`config.mk`:
```
export PLATFORM = ihp-sg13g2
export DESIGN_NAME = adc_mv_bcd
export DESIGN_NICKNAME = d
export VERILOG_FILES = /design/src/rtl/adc_mv_bcd.sv
export SDC_FILE = /design/constraint.sdc
export NUM_CORES = 1
export LEC_CHECK = 0
export ABC_AREA = 1
export BUFFER_PORTS_ARGS = -buffer_cell sg13g2_buf_2
export CORE_UTILIZATION = 55
export CTS_BUF_LIST = sg13g2_buf_4 sg13g2_buf_8
export CTS_CLUSTER_SIZE = 4
export DETAILED_ROUTE_END_ITERATION = 8
export PLACE_DENSITY = 0.78
export SLEW_MARGIN = 25
export SYNTH_ARGS = -nofsm -noshare
export SYNTH_HDL_FRONTEND = slang
export SYNTH_SLANG_ARGS = --single-unit
```
`constraint.sdc`:
```
create_clock -name clk -period 1.92 [get_ports clk]
set_clock_uncertainty 0.2 [all_clocks]
set_input_delay 0.384 -clock clk [delete_from_list [all_inputs] [get_ports clk]]
set_output_delay 0.384 -clock clk [all_outputs]
set_load 0.02 [all_outputs]
```
`src/rtl/adc_mv_bcd.sv`:
```
// ---------------------------------------------------------------------------
// adc_mv_bcd
//
// Purpose:
//   Converts raw ADC codes into four BCD millivolt digits for the four-digit
//   seven-segment driver. Each accepted sample is scaled to mV, turned into
//   BCD by a sequential double-dabble, and held on the display for a
//   minimum time so the digits stay readable.
//
// Ports:
//   clk           in   system clock (48 MHz)
//   rst           in   synchronous, active-high reset
//   sample_valid  in   one-cycle strobe, sample is valid this cycle
//   sample        in   raw ADC code, DATA_W bits
//   num1..num4    out  ones / tens / hundreds / thousands digit
//   upd           out  one-cycle pulse when num1..num4 change
//   busy          out  high in every state except IDLE
//
// Build option:
//   ADC_MV_BCD_LEADING_ZERO_BLANK_EN  when defined, leading-zero digits
//   (num4 downward, never num1) are shown as BLANK_CODE.
//
// State table:
//   state  | meaning
//   IDLE   | waiting for a new sample or a pending one
//   MULT   | scale the accepted sample to mV, clear the BCD register
//   CONV   | 14 double-dabble steps, one mV bit per cycle
//   DONE   | publish digits, pulse upd, load the hold timer
//   HOLD   | display hold, counts down to 1 then returns to IDLE
// ---------------------------------------------------------------------------
module adc_mv_bcd #(
   parameter int unsigned DATA_W      = 8,
   parameter int unsigned VREF_MV     = 5000,
   parameter int unsigned HOLD_CYCLES = 4800000,
   parameter logic [3:0]  BLANK_CODE  = 4'hF
) (
   input  logic              clk,
   input  logic              rst,
   input  logic              sample_valid,
   input  logic [DATA_W-1:0] sample,
   output logic [3:0]        num1,
   output logic [3:0]        num2,
   output logic [3:0]        num3,
   output logic [3:0]        num4,
   output logic              upd,
   output logic              busy
);

   localparam int unsigned PROD_W = DATA_W + 14;
   localparam int unsigned HOLD_W = (HOLD_CYCLES > 0) ? $clog2(HOLD_CYCLES + 1) : 1;
   localparam logic [HOLD_W-1:0] HOLD_LOAD = HOLD_W'(HOLD_CYCLES);
   localparam logic [13:0]       VREF      = 14'(VREF_MV);

   typedef enum logic [2:0] {
      S_IDLE,
      S_MULT,
      S_CONV,
      S_DONE,
      S_HOLD
   } state_t;

   state_t              state_q;
   logic [DATA_W-1:0]   smp_q;
   logic                pend_q;
   logic [DATA_W-1:0]   pend_smp_q;
   logic [13:0]         mv_q;
   logic [15:0]         bcd_q;
   logic [3:0]          bit_cnt_q;
   logic [HOLD_W-1:0]   hold_q;

   logic [PROD_W-1:0]   prod_d;
   logic [13:0]         mv_d;
   logic [15:0]         adj_d;
   logic [15:0]         bcd_d;
   logic [3:0]          dig1_d;
   logic [3:0]          dig2_d;
   logic [3:0]          dig3_d;
   logic [3:0]          dig4_d;

   // Truncating scale: mv = floor(sample * VREF / 2^DATA_W).
   always_comb begin
      prod_d = PROD_W'(smp_q) * PROD_W'(VREF);
      mv_d   = 14'(prod_d >> DATA_W);
   end

   // One double-dabble step: correct nibbles >= 5, then shift in the mV MSB.
   always_comb begin
      adj_d = bcd_q;
      for (int i = 0; i < 4; i++) begin
         if (bcd_q[4*i +: 4] >= 4'd5) begin
            adj_d[4*i +: 4] = bcd_q[4*i +: 4] + 4'd3;
         end
      end
      bcd_d = (adj_d << 1) | {15'd0, mv_q[13]};
   end

   always_comb begin
      dig1_d = bcd_q[3:0];
      dig2_d = bcd_q[7:4];
      dig3_d = bcd_q[11:8];
      dig4_d = bcd_q[15:12];
`ifdef ADC_MV_BCD_LEADING_ZERO_BLANK_EN
      // Blanking ripples down from the thousands digit and stops at the
      // first non-zero digit; the ones digit always stays lit.
      if (bcd_q[15:12] == 4'd0) begin
         dig4_d = BLANK_CODE;
         if (bcd_q[11:8] == 4'd0) begin
            dig3_d = BLANK_CODE;
            if (bcd_q[7:4] == 4'd0) begin
               dig2_d = BLANK_CODE;
            end
         end
      end
`endif
   end

   always_ff @(posedge clk) begin
      if (rst) begin
         state_q    <= S_IDLE;
         smp_q      <= '0;
         pend_q     <= 1'b0;
         pend_smp_q <= '0;
         mv_q       <= '0;
         bcd_q      <= '0;
         bit_cnt_q  <= '0;
         hold_q     <= '0;
         num1       <= 4'd0;
         num2       <= 4'd0;
         num3       <= 4'd0;
         num4       <= 4'd0;
         upd        <= 1'b0;
         busy       <= 1'b0;
      end else begin
         upd <= 1'b0;

         // Samples arriving while busy are parked; the newest one wins.
         if (sample_valid && (state_q != S_IDLE)) begin
            pend_q     <= 1'b1;
            pend_smp_q <= sample;
         end

         unique case (state_q)
            S_IDLE: begin
               if (sample_valid) begin
                  smp_q   <= sample;
                  pend_q  <= 1'b0;
                  state_q <= S_MULT;
                  busy    <= 1'b1;
               end else if (pend_q) begin
                  smp_q   <= pend_smp_q;
                  pend_q  <= 1'b0;
                  state_q <= S_MULT;
                  busy    <= 1'b1;
               end else begin
                  busy    <= 1'b0;
               end
            end

            S_MULT: begin
               mv_q      <= mv_d;
               bcd_q     <= '0;
               bit_cnt_q <= 4'd14;
               state_q   <= S_CONV;
               busy      <= 1'b1;
            end

            S_CONV: begin
               bcd_q     <= bcd_d;
               mv_q      <= {mv_q[12:0], 1'b0};
               bit_cnt_q <= bit_cnt_q - 4'd1;
               if (bit_cnt_q == 4'd1) begin
                  state_q <= S_DONE;
               end
               busy      <= 1'b1;
            end

            S_DONE: begin
               num1   <= dig1_d;
               num2   <= dig2_d;
               num3   <= dig3_d;
               num4   <= dig4_d;
               upd    <= 1'b1;
               hold_q <= HOLD_LOAD;
               if (HOLD_CYCLES == 0) begin
                  state_q <= S_IDLE;
                  busy    <= 1'b0;
               end else begin
                  state_q <= S_HOLD;
                  busy    <= 1'b1;
               end
            end

            S_HOLD: begin
               hold_q <= hold_q - HOLD_W'(1);
               if (hold_q <= HOLD_W'(1)) begin
                  state_q <= S_IDLE;
                  busy    <= 1'b0;
               end else begin
                  busy    <= 1'b1;
               end
            end

            default: begin
               state_q <= S_IDLE;
               busy    <= 1'b0;
            end
         endcase
      end
   end

endmodule

```
Word-level counts from Yosys, hierarchy flattened
Cells that the tools add are included.
- add/sub/neg operators: 6
- $mul: 1
- divide/modulo/power cells: 0
- $lt $le $gt $ge: 5
- equal/unequal tests: 8
- shift operators: 0
- mux-type cells: 24
- bitwise operators: 1
- reductions and logical operators: 9
- operator list (cell ; number):
    23-bit one-hot mux with 2 select lines ; 1
    16-bit one-hot mux with 2 select lines ; 1
    14-bit one-hot mux with 2 select lines ; 1
    23-bit by 1-bit less-or-equal comparator with 1-bit output (second input constant) ; 1
    23-bit by 1-bit subtractor with 23-bit output (second input constant) ; 1
    8-bit by 10-bit multiplier with 18-bit output (second input constant) ; 1
    4-bit by 3-bit >= comparator with 1-bit output (second input constant) ; 4
    8-bit two-way mux ; 2
    16-bit by 1-bit OR with 16-bit output ; 1
    3-bit two-way mux ; 5
    3-bit one-hot mux with 5 select lines ; 1
    4-bit by 2-bit adder with 4-bit output (second input constant) ; 3
    4-bit two-way mux ; 3
    1-bit two-way mux ; 8
    4-bit one-hot mux with 2 select lines ; 1
    3-bit by 2-bit equality test with 1-bit output (second input constant) ; 2
    2-bit nonzero test ; 3
    4-bit by 1-bit equality test with 1-bit output (second input constant) ; 1
    2-bit != test (second input constant) ; 2
    4-bit by 1-bit subtractor with 4-bit output (second input constant) ; 1
    3-bit by 2-bit adder with 3-bit output (second input constant) ; 1
    3-bit by 1-bit equality test with 1-bit output (second input constant) ; 1
    3-bit equality test (second input constant) ; 1
    3-bit logical NOT ; 1
    other kinds (7) ; 7
- flip-flop bits (word level): 95
- latch bits: 0
- RAM bits: 0
- memory bits (read-only): 0
- bits of input ports: 11
- word-level logic and storage cells: 68
- memories: 0

Longest topological paths before layout
Gate-level depths: netlist of run 1.
- depth in word-level cells: 6
- depth in mapped cells: 27
- mapped depth without buffers: 25

Worst setup path before layout of run 1
Ideal clock, no wire load.
- kind: register to register
- from: reg hold_q[1]
- to: reg state_q[0]
- library setup time: 128 ps
- data arrival time: 1634 ps
- data required time: 1592 ps
- path slack: -42 ps
- cell stages (with the launch flop): 17
- buffers on the path: 0
- cell sequence: dfrbpq_1 > nor2_2 > nand2_2 > nor4_2 > and2_1 > nand3_1 > nor2_2 > nand3_1 > inv_2 > nand3_1 > inv_4 > nand3_1 > nor2_2 > a21oi_2 > o21ai_1 > nand3_1 > nor3_2
- cells in the longest elaborated chain, start to end: 3
- ends and longest elaborated chain (what ; RTL line ; RTL):
    from (decl) ; 69 ; logic [HOLD_W-1:0] hold_q;
    from (signal assigned) ; 194 ; hold_q <= hold_q - HOLD_W'(1);
    23-bit by 1-bit less-or-equal comparator with 1-bit output ; 195 ; if (hold_q <= HOLD_W'(1)) begin
    2-bit != test (no line) ; n/a ;
    3-bit AND reduction (no line) ; n/a ;
    to (signal assigned) ; 188 ; state_q <= S_HOLD;
    to (signal assigned) ; 196 ; state_q <= S_IDLE;
    to (signal assigned) ; 204 ; state_q <= S_IDLE;
    to (decl) ; 62 ; state_t state_q;
Every way passes these cells.
A chain may end at the register's enable or synchronous reset.

Worst setup path after layout of run 1
- from: reg smp_q[6]
- to: reg mv_q[8]
- cells in the longest elaborated chain, start to end: 2
- ends and longest elaborated chain (what ; RTL line ; RTL):
    from (decl) ; 63 ; logic [DATA_W-1:0] smp_q;
    from (signal assigned) ; 145 ; smp_q <= sample;
    from (signal assigned) ; 150 ; smp_q <= pend_smp_q;
    8-bit by 10-bit multiplier with 18-bit output ; 82 ; prod_d = PROD_W'(smp_q) * PROD_W'(VREF);
    14-bit one-hot mux with 2 select lines ; 142 ; unique case (state_q)
    to (signal assigned) ; 160 ; mv_q <= mv_d;
    to (signal assigned) ; 169 ; mv_q <= {mv_q[12:0], 1'b0};
    to (decl) ; 66 ; logic [13:0] mv_q;
Every way passes these cells.

==> metrics.cfg, run 1 <==
[run_status]
status = complete, but fails checks
violations = max-fanout violations, negative setup slack

[synthesis]
synthCells = 779
ys_types = 32
ys_ff_latch = 95
synth_compound_area_frac = 0.1827
synth_xor_area_frac = 0.03860
synth_top_area_share = 0.4420
avgSynthCellArea_um2 = 13.52
synth-simple-area-share = 0.2416
yosys.area.top_type = dfrbpq_1
yosysSeqAreaShare = 0.4420
synth_comb_area_leader = simple AND/OR/NAND/NOR gates
synth.area.mux_share = 0
yosysWarnings = 1
yosys-top-cells-area = dfrbpq_1, a21oi_1, nand2_1, o21ai_1, nor2_1
syn_area_um2 = 10530

[route]
drtIter0Drc = 370
drc = 0
num_vias = 5892
drt-wirelength-per-cell_um = 18.48
drt-total-wl_mm = 19.70
first_pass_iters = 4
final_antenna_net_count = 0
avgViaCountPerCell = 5.527

[clocking]
clkTransAtPathRegs_ns = 0.04
cts_sinks = 95
cts_buffer_depth = 2
ctsHoldBuffers = 0
cts_tree = done
cts-root-buf = buf_4
cts.htree.levels = 4
clkLatencyLatePin_ns = 0.33
cts_inserted_buffers = 17

[floorplan]
coreArea_um2 = 18750
fp.dieW_um = 173.4
start_util = 0.5617
dieArea_um2 = 30060
rows = 36
taps = 0
fp.dieH_um = 173.4
ios = 29

[worst_setup_path]
cp-end-kind = flop
cp.required_ns = 1.92
critPathMaxFanout = 6
r2r_cells = 19
critPathLaunchType = flop
cp.arrival_ns = 2.20
critPathKind = flop to flop

[global_routing]
grt_max_degree = 17
grt_antenna_before_repair = 0
grt_usage = 0.08816
grt_overflow = 0
grt_pass1_wl_mm = 32.49
grt_pass1_vias = 5705

[power]
clkPwrFrac = 0.143
total_power_mw = 7.719
switching_power_mw = 2.551
p_int_mw = 5.167
max-vdd-ir-drop_mv = 11.19
power.leakage_nw = 422.1
seqPwrFrac = 0.431
power_density_nw_per_um2 = 588.2
switching_share = 0.3305
p_comb_frac = 0.426

[timing]
slew_violations = 0
finalCritPeriodShare = 1.147
tns_ns = -2.453
rsz0062_at_grt = true
relSlewSlack = 0.8955
drv_fanout = 1
fin_ws_ns = -0.2824
period_minus_slack_ns = 2.202
hold_viol = 0
setup_violations = 14
max_freq_mhz = 454.1
worst_pin_slew_ns = 0.2620

[layout]
fin_nets = 1078
seq_area_um2 = 4668
fin_cells = 1066
fillCellCount = 906
areaGrowthSynthToFinish_pct = 24.60
drive_gt1_frac = 0.1473
diodes = 0
multi_input_area_um2 = 5077

[min_path]
hold_path_class = input port to flop
hold_path_depth = 2

[job]
cap_violations = 0

[placement]
gp_congestion = 0.4797
dp_hpwl_mm = 14.90
post-place-cells = 1011
port_buffers = 28

cell usage in the layout, fill, tap and decap left out, types with 5 or more instances in the layout:
master    synthesis  final
buf_2             2     37
buf_8             7     19
inv_4             5      5
nand3b_1          5      5
nand2_2           8     37
nand2b_1         16     16
nor2_1           69     64
tiehi             1     95
a22oi_1          22     22
dfrbpq_2          0      8
o21ai_1          60     60
dfrbpq_1         95     87
inv_1            87     81
nand2_1         131    102
nor2_2            4      9
nand3_1          42     42
inv_2            10     17
a21oi_2           3     14
nor3_1           16     14
xnor2_1          25     25
buf_1            27    169
nor2b_1           6      5
a21oi_1         115    104
per-stage QoR:
stage / hold slack [ns] / worst slack [ns] / util / cell area (um2)
final: 0.03180 / -0.2824 / 0.7000 / 13120
after global routing: 0.01847 / -0.4217 / 0.7000 / 13120
after CTS: 0.02183 / -0.1650 / 0.6884 / 12910
after detailed placement: 0.09543 / -0.2817 / 0.6499 / 12180
after global placement: 0.08032 / -0.1083 / 0.6499 / 12180
after floorplan: 0.06926 / -0.04161 / - / 11230
synthesized netlist by cell type:
master,instances
nand2_1,131
a21oi_1,115
dfrbpq_1,95
inv_1,87
nor2_1,69
o21ai_1,60
nand3_1,42
buf_1,27
xnor2_1,25
a22oi_1,22
nand2b_1,16
nor3_1,16
inv_2,10
nand2_2,8
buf_8,7
nor2b_1,6
inv_4,5
nand3b_1,5
and2_1,4
nand4_1,4
nor2_2,4
a21oi_2,3
or2_1,3
xor2_1,3
a21o_1,2
a221oi_1,2
buf_2,2
nor3_2,2
and2_2,1
buf_4,1
nor4_2,1
tiehi,1
cells by family (layout without fill, tap and decap cells):
group / after synthesis / count (layout)
compound gates: 204 / 204
other cells: 1 / 95
flops: 95 / 95
xor+xnor: 28 / 28
simple gates: 312 / 312
buf+inv: 139 / 332
metal layers:
metal	wire [um]	up-vias	track usage
Metal1	-	3108	-
Metal2	11300	2597	0.2462
Metal3	7404	185	0.1199
Metal4	977	2	0.002248
Metal5	21	-	0
flip-flops by register name (all words and copies together) (netlist names), 4 cells and up:
| name | flops |
|---|---|
| bcd_q | 16 |
| bit_cnt_q | 4 |
| hold_q | 23 |
| mv_q | 14 |
| num1 | 4 |
| num2 | 4 |
| num3 | 4 |
| num4 | 4 |
| pend_smp_q | 8 |
| smp_q | 8 |
final cells by class:
| class | count | area share |
|---|---|---|
| Clock buffer | 17 | 0.02987 |
| Clock inverter | 1 | 0.0004148 |
| Inverter | 102 | 0.04674 |
| Multi-Input combinational cell | 544 | 0.3869 |
| Sequential cell | 95 | 0.3558 |
| Tie cell | 95 | 0.05254 |
| Timing Repair Buffer | 212 | 0.1278 |
power by group through the flow:
stage / Combinational [mW] / Sequential (mW) / Clock [mW]
global route: 3.65 / 3.36 / 1.20
finish: 3.29 / 3.33 / 1.10
floorplan: 1.97 / 3.31 / 0
detailed placement: 2.80 / 3.34 / 0
CTS: 3.01 / 3.32 / 1.13
global placement: 2.69 / 3.33 / 0
path summary, 6_finish.rpt:
| path | slack, ns | startpoint | endpoint |
|---|---|---|---|
| setup reg to reg | -0.28 | smp_q[6] | mv_q[8] |
| hold / removal | 0.03 | rst | bit_cnt_q[2] |
| setup / recovery | -0.28 | smp_q[6] | mv_q[8] |
| hold reg to reg | 0.10 | pend_smp_q[7] | pend_smp_q[7] |
worst max-delay path, stage by stage (launching register included):
cell and delay, ns:
dfrbpq_2 0.23, buf_8 0.09, xnor2_1 0.10, nand2_2 0.05, nand3_1 0.12, nand2_1 0.06
nand2b_1 0.09, buf_1 0.09, nand3_1 0.06, nand2_1 0.09, nand2_2 0.05, nand2_2 0.07
xnor2_1 0.16, nand2_2 0.10, nor3_2 0.12, buf_1 0.10, nand2_2 0.06, nand3_1 0.05
nand3b_1 0.08, a21oi_1 0.08
repair_timing:
item                                    in CTS  in global routing
setup buffers                               30                 14
cloned                                       0                  0
endpoints found under the setup margin      12                 22
pin swaps                                   33                 33
endpoints found under the hold margin        0                  0
gates resized for setup                     35                 34
Note: power is estimated with default switching activity, not from simulation.
==> run 2, diff against run 1 <==
--- a/config.mk
+++ b/config.mk
@@ -6,13 +6,15 @@
 export NUM_CORES = 1
 export LEC_CHECK = 0
 export ABC_AREA = 1
+export ABC_CLOCK_PERIOD_IN_PS = 1920
 export BUFFER_PORTS_ARGS = -buffer_cell sg13g2_buf_2
-export CORE_UTILIZATION = 55
+export CORE_UTILIZATION = 50
 export CTS_BUF_LIST = sg13g2_buf_4 sg13g2_buf_8
 export CTS_CLUSTER_SIZE = 4
 export DETAILED_ROUTE_END_ITERATION = 8
-export PLACE_DENSITY = 0.78
+export PLACE_DENSITY = 0.71
 export SLEW_MARGIN = 25
 export SYNTH_ARGS = -nofsm -noshare
 export SYNTH_HDL_FRONTEND = slang
 export SYNTH_SLANG_ARGS = --single-unit
+export TNS_END_PERCENT = 30
==> run 2 against run 1 <==
Net effect:
- the run still ends with max-fanout violations, negative setup slack unresolved
- die area increased by 7.9%
- utilization decreased by 7.3 points
- largest cell class unchanged
- power decreased by 0.85%
- sequential power about the same
- final area decreased by 0.87%
- via count decreased by 2.0%
- setup slack improved by 0.030 ns
- cell count decreased by 0.56%
- first-iteration DRC count decreased by 24%
- routed wire length decreased by 3.4%
- non-clock buffer count decreased by 6
==> metrics.cfg, run 2 (synthesis results as in run 1) <==
[run_status]
status = complete, but fails checks
violations = max-fanout violations, negative setup slack

[placement]
gp_congestion = 0.4823
port_buffers = 28
post-place-cells = 1017
place_area_um2 = 12190
dp_hpwl_mm = 14.67

[route]
top_layer_used = Metal4
drt-wirelength-per-cell_um = 17.95
drtIter0Drc = 283
wl_metal2_mm = 10.83
wl_metal3_mm = 7.551
num_vias = 5774
wl_metal4_um = 649
avgViaCountPerCell = 5.447
final_antenna_net_count = 0
drt-total-wl_mm = 19.03
first_pass_iters = 4
drc = 0

[timing]
period_minus_slack_ns = 2.173
fin_hold_ws_ns = 0.09160
setup_violations = 14
slew_violations = 0
rsz0062_at_grt = true
fin_ws_ns = -0.2527
worst_pin_slew_ns = 0.3487
relSlewSlack = 0.8609
hold_viol = 0
max_freq_mhz = 460.2
drv_fanout = 1
finalCritPeriodShare = 1.132

[layout]
final_common_cell = buf_1
drive_gt1_frac = 0.1321
top_register = hold_q
fillCellCount = 1151
areaGrowthSynthToFinish_pct = 23.52
fin_cells = 1060
seq_area_um2 = 4668
fin_nets = 1072
largest_reg_flops = 23
design_area_um2 = 13010
diodes = 0
final_cell_mix = buf_1, a21oi_1, nand2_1, tiehi, dfrbpq_1
multi_input_area_um2 = 5037
reg_top3 = hold_q x23, bcd_q x16, mv_q x14

[min_path]
hold_path_class = flop to flop
hold_path_depth = 2
worstHoldEndpoint = pend_smp_q[6]
hp-start = pend_smp_q[6]

[floorplan]
fp.dieH_um = 180.1
rows = 38
fp.dieW_um = 180.1
ios = 29
start_util = 0.5074
taps = 0
dieArea_um2 = 32450
coreArea_um2 = 20750

[worst_setup_path]
cp_slowest_cell = dfrbpq_2
critPathMaxFanout = 7
worstPathCellList = inv_4 -> nand2_2 -> nand3_1 -> nand2_1 -> nand2_2 -> nand3_1 -> buf_4 -> buf_1 -> nand3_1 -> nand2_2 -> nand2_2 -> nand2_2 -> xnor2_1 -> buf_1 -> buf_2 -> and2_1 -> nand2_2 -> nand3_1 -> nand3_1 -> a21oi_1
rr_endpoint = mv_q[7]
r2r_start = smp_q[5]
critPathLaunchType = flop
cpPeakStageDelay_ns = 0.24
cp_common_cell = nand2_2
rrSetupSlack_ns = -0.25
cp-end-kind = flop
cp.arrival_ns = 2.07
cp.required_ns = 1.82
critPathKind = flop to flop
r2r_cells = 20

[power]
total_power_mw = 7.653
power.leakage_nw = 537.8
max-vdd-ir-drop_mv = 14.00
power_density_nw_per_um2 = 588.4

[job]
cap_violations = 0

[clocking]
cts_inserted_buffers = 17
cts_buffer_depth = 2
cts-root-buf = buf_8
cts_sinks = 95
cts_tree = done
clkLatencyLatePin_ns = 0.23
clkTransAtPathRegs_ns = 0.03
cts.htree.levels = 4

[global_routing]
grt_max_degree = 17
grt_usage = 0.07939
grt_pass1_wl_mm = 31.85
grt_overflow = 0
grt_pass1_vias = 5662
grt_antenna_before_repair = 0

-- run 2: changes by cell type in the layout (fill, tap and decap cells not counted), moves of 2 or more --
cell	change
buf_2	-4
a21oi_2	-4
inv_2	-6
nor3_2	-2
inv_1	+4
a21oi_1	+4
nor3_1	+2
inv_4	+2
-- run 2: layout make-up --
class                      instances  share of cell area
multi-input combinational        544              0.3872
sequential                        95              0.3589
timing repair buffer             206              0.1225
tie                               95             0.05301
inverter                         102             0.04715
clock buffer                      17             0.03083
clock inverter                     1           0.0004185
-- run 2: how the worst max path moves through the flow --
stage,from,end,cells after the start
6_report,smp_q[5],mv_q[7],20
5_1_grt,smp_q[4],mv_q[11],22
4_1_cts,smp_q[4],mv_q[8],21
3_5_place_dp,smp_q[5],mv_q[8],20
3_3_place_gp,smp_q[5],mv_q[11],22
2_1_floorplan,hold_q[1],state_q[0],16
-- run 2: what timing repair did --
| item | CTS | global route |
|---|---|---|
| hold endpoints to repair | 0 | 0 |
| setup buffers | 9 | 18 |
| hold buffers | 0 | 0 |
| pin swaps | 17 | 22 |
| gates resized for setup | 28 | 32 |
| setup endpoints to repair | 15 | 22 |
-- run 2: worst max-delay path, delay by kind of cell, from the launching register on --
kind	cells	cell delay [ns]
AO/OA/AOI/OAI	1	0.09
XOR/XNOR	1	0.17
buffers and inverters	5	0.40
flip-flops	1	0.24
AND/OR/NAND/NOR	13	0.93
-- run 2: through the flow --
stage / utilization / TNS (ns) / setup WS, ns
floorplan: - / -0.07065 / -0.04161
global placement: 0.5872 / -0.7830 / -0.1336
detailed placement: 0.5872 / -1.987 / -0.2492
CTS: 0.6145 / -1.370 / -0.1423
global route: 0.6268 / -5.654 / -0.4444
finish: 0.6268 / -2.418 / -0.2527
-- run 2: power by group --
part | switching [mW] | internal (mW) | total (mW)
clock | 0.474 | 0.646 | 1.12
combinational | 1.87 | 1.32 | 3.20
sequential | 0.160 | 3.17 | 3.33
-- run 2: routing by layer --
layer   GRT usage  up-vias
Metal5          0        -
Metal1          -     3092
Metal2     0.2143     2554
Metal3     0.1139      128
Metal4   0.001235        0
==> run 3, diff against run 2 <==
--- a/config.mk
+++ b/config.mk
@@ -8,11 +8,14 @@
 export ABC_AREA = 1
 export ABC_CLOCK_PERIOD_IN_PS = 1920
 export BUFFER_PORTS_ARGS = -buffer_cell sg13g2_buf_2
-export CORE_UTILIZATION = 50
+export CELL_PAD_IN_SITES_DETAIL_PLACEMENT = 1
+export CELL_PAD_IN_SITES_GLOBAL_PLACEMENT = 2
+export CORE_UTILIZATION = 36
 export CTS_BUF_LIST = sg13g2_buf_4 sg13g2_buf_8
 export CTS_CLUSTER_SIZE = 4
 export DETAILED_ROUTE_END_ITERATION = 8
-export PLACE_DENSITY = 0.71
+export GPL_TIMING_DRIVEN = 0
+export PLACE_DENSITY_LB_ADDON = 0.1
 export SLEW_MARGIN = 25
 export SYNTH_ARGS = -nofsm -noshare
 export SYNTH_HDL_FRONTEND = slang
==> run 3 against run 2 <==
Net effect:
- the flow still finishes with violations (max-fanout violations, negative setup slack)
- register-to-register slack worse by 0.07 ns
- global-route usage is 0.20 points lower
- die area rose by 31%
- critical path type unchanged
- largest cell class unchanged
- sequential share of layout area fell by 0.079 points
- clock-buffer cell count stayed put
- sequential power about the same
==> metrics.cfg, run 3 (synthesis results as in run 1) <==
[run_status]
status = complete, but fails checks
violations = max-fanout violations, negative setup slack

[route]
drt-total-wl_mm = 23.70
wl_metal4_um = 573
wl_metal2_mm = 12.68
wl_metal3_mm = 10.45
drtIter0Drc = 210
avgViaCountPerCell = 5.453
drt-wirelength-per-cell_um = 22.94
first_pass_iters = 4
drc = 0
final_antenna_net_count = 0
num_vias = 5633

[timing]
fin_hold_ws_ns = 0.07955
worst_pin_slew_ns = 0.2799
period_minus_slack_ns = 2.243
tns_ns = -3.530
finalCritPeriodShare = 1.168
fin_ws_ns = -0.3225
slew_violations = 0
rsz0062_at_grt = true
drv_fanout = 1
setup_violations = 15
max_freq_mhz = 445.9
hold_viol = 0
relSlewSlack = 0.8884

[placement]
pre_cts_ws_ns = -0.6093
place_area_um2 = 11670
port_buffers = 26
dp_hpwl_mm = 18.07
gp_congestion = 0.4893

[power]
clkPwrFrac = 0.146
seqPwrFrac = 0.426
p_comb_frac = 0.428
p_int_mw = 5.171
max-vdd-ir-drop_mv = 7.605
power.leakage_nw = 910.9
switching_share = 0.3357
power_density_nw_per_um2 = 597.4
switching_power_mw = 2.613

[worst_setup_path]
rrSetupSlack_ns = -0.32
critPathKind = flop to flop
cp_common_cell = nand3_1
critPathTopFamily = simple AND/OR/NAND/NOR gates
cp.required_ns = 1.82
critPathLaunchType = flop
critPathBufInv = 2
cpPeakStageDelay_ns = 0.19
rr_endpoint = state_q[0]
r2r_cells = 16
cp-end-kind = flop
cp_slowest_cell = dfrbpq_2
cp.arrival_ns = 2.15
r2r_start = hold_q[1]
worstPathCellList = nor2_2 -> nand2_2 -> nor4_2 -> and2_1 -> nand3_1 -> nor2_2 -> nand3_1 -> inv_2 -> nand3_1 -> inv_4 -> nand3_1 -> nor2_2 -> a21oi_2 -> o21ai_1 -> nand3_1 -> nor3_2
critPathMaxFanout = 5

[layout]
largest_reg_flops = 23
fillCellCount = 2105
final_cell_mix = buf_1, a21oi_1, nand2_1, tiehi, dfrbpq_1
fin_nets = 1045
final_util = 0.4598
top_register = hold_q
design_area_um2 = 13030
final_common_cell = buf_1
areaGrowthSynthToFinish_pct = 23.74
diodes = 0
reg_top3 = hold_q x23, bcd_q x16, mv_q x14
drive_gt1_frac = 0.1481

[global_routing]
grt_antenna_before_repair = 0
grt_pass1_wl_mm = 38.13
grt_pass1_vias = 6060
grt_overflow = 0
grt_usage = 0.07744
grt_max_degree = 17

[floorplan]
rows = 44
start_util = 0.3716
fp.dieW_um = 206.0
coreArea_um2 = 28340
fp.dieH_um = 206.0
dieArea_um2 = 42450
ios = 29
taps = 0

[clocking]
cts_tree = done
cts_inserted_buffers = 17
clkLatencyLatePin_ns = 0.24
cts_sinks = 95
cts_buffer_depth = 2
cts.htree.levels = 4
cts-root-buf = buf_8
clkTransAtPathRegs_ns = 0.03

[min_path]
worstHoldEndpoint = state_q[0]
hold_path_class = input port to flop
hold_path_depth = 2
hp-start = rst

[job]
cap_violations = 0

-- run 3: cell count changes in the layout (fill, tap and decap cells not counted), moves of 2 or more --
cell	before	now
a21oi_1	108	106
a21oi_2	10	12
buf_1	169	134
buf_16	0	3
buf_2	33	35
buf_4	3	1
buf_8	18	23
nor2_1	64	62
nor2_2	9	11
-- run 3: per-layer routing --
metal,GRT usage,vias to the layer above,share of wire
Metal1,-,3038,-
Metal2,0.1894,2490,0.53
Metal3,0.1248,103,0.44
Metal4,0.002302,2,0.024
Metal5,0,-,0.000084
-- run 3: power by group through the flow --
stage	registers (mW)	logic (mW)	clock network (mW)
6_report	3.31	3.33	1.14
5_1_grt	3.34	3.75	1.25
4_1_cts	3.31	3.06	1.18
3_5_place_dp	3.33	2.66	0
3_3_place_gp	3.31	2.49	0
2_1_floorplan	3.31	1.96	0
-- run 3: worst max path at each step --
stage | start | endpoint | slack [ns] | depth (start not counted)
after CTS | smp_q[5] | mv_q[10] | -0.31 | 21
after detailed placement | smp_q[6] | mv_q[10] | -0.61 | 20
after global routing | smp_q[5] | mv_q[10] | -0.54 | 21
after global placement | hold_q[1] | state_q[0] | -0.37 | 16
after floorplan | hold_q[1] | state_q[0] | -0.04 | 16
final | hold_q[1] | state_q[0] | -0.32 | 16
-- run 3: layout make-up --
type | instances | area (um2) | share of cell area
buffer | 35 | 346.6 | 0.02659
clock buffer | 17 | 401.0 | 0.03077
clock inverter | 1 | 5.443 | 0.0004177
inverter | 102 | 622.3 | 0.04776
multi-input combinational | 544 | 5064 | 0.3886
sequential | 95 | 4667 | 0.3581
tie | 95 | 689.5 | 0.05291
timing repair buffer | 144 | 1236 | 0.09482
-- run 3: through the flow --
stage,std cells,power [mW]
finish,1033,7.785
global route,1033,8.338
CTS,1012,7.552
detailed placement,930,5.987
global placement,899,5.805
floorplan,873,5.275
-- run 3: what timing repair did --
item	CTS	global route
pin swaps	43	25
setup endpoints to repair	22	22
resized for setup	53	28
setup buffers	66	25
endpoints found under the hold margin	0	0
hold buffers	0	0
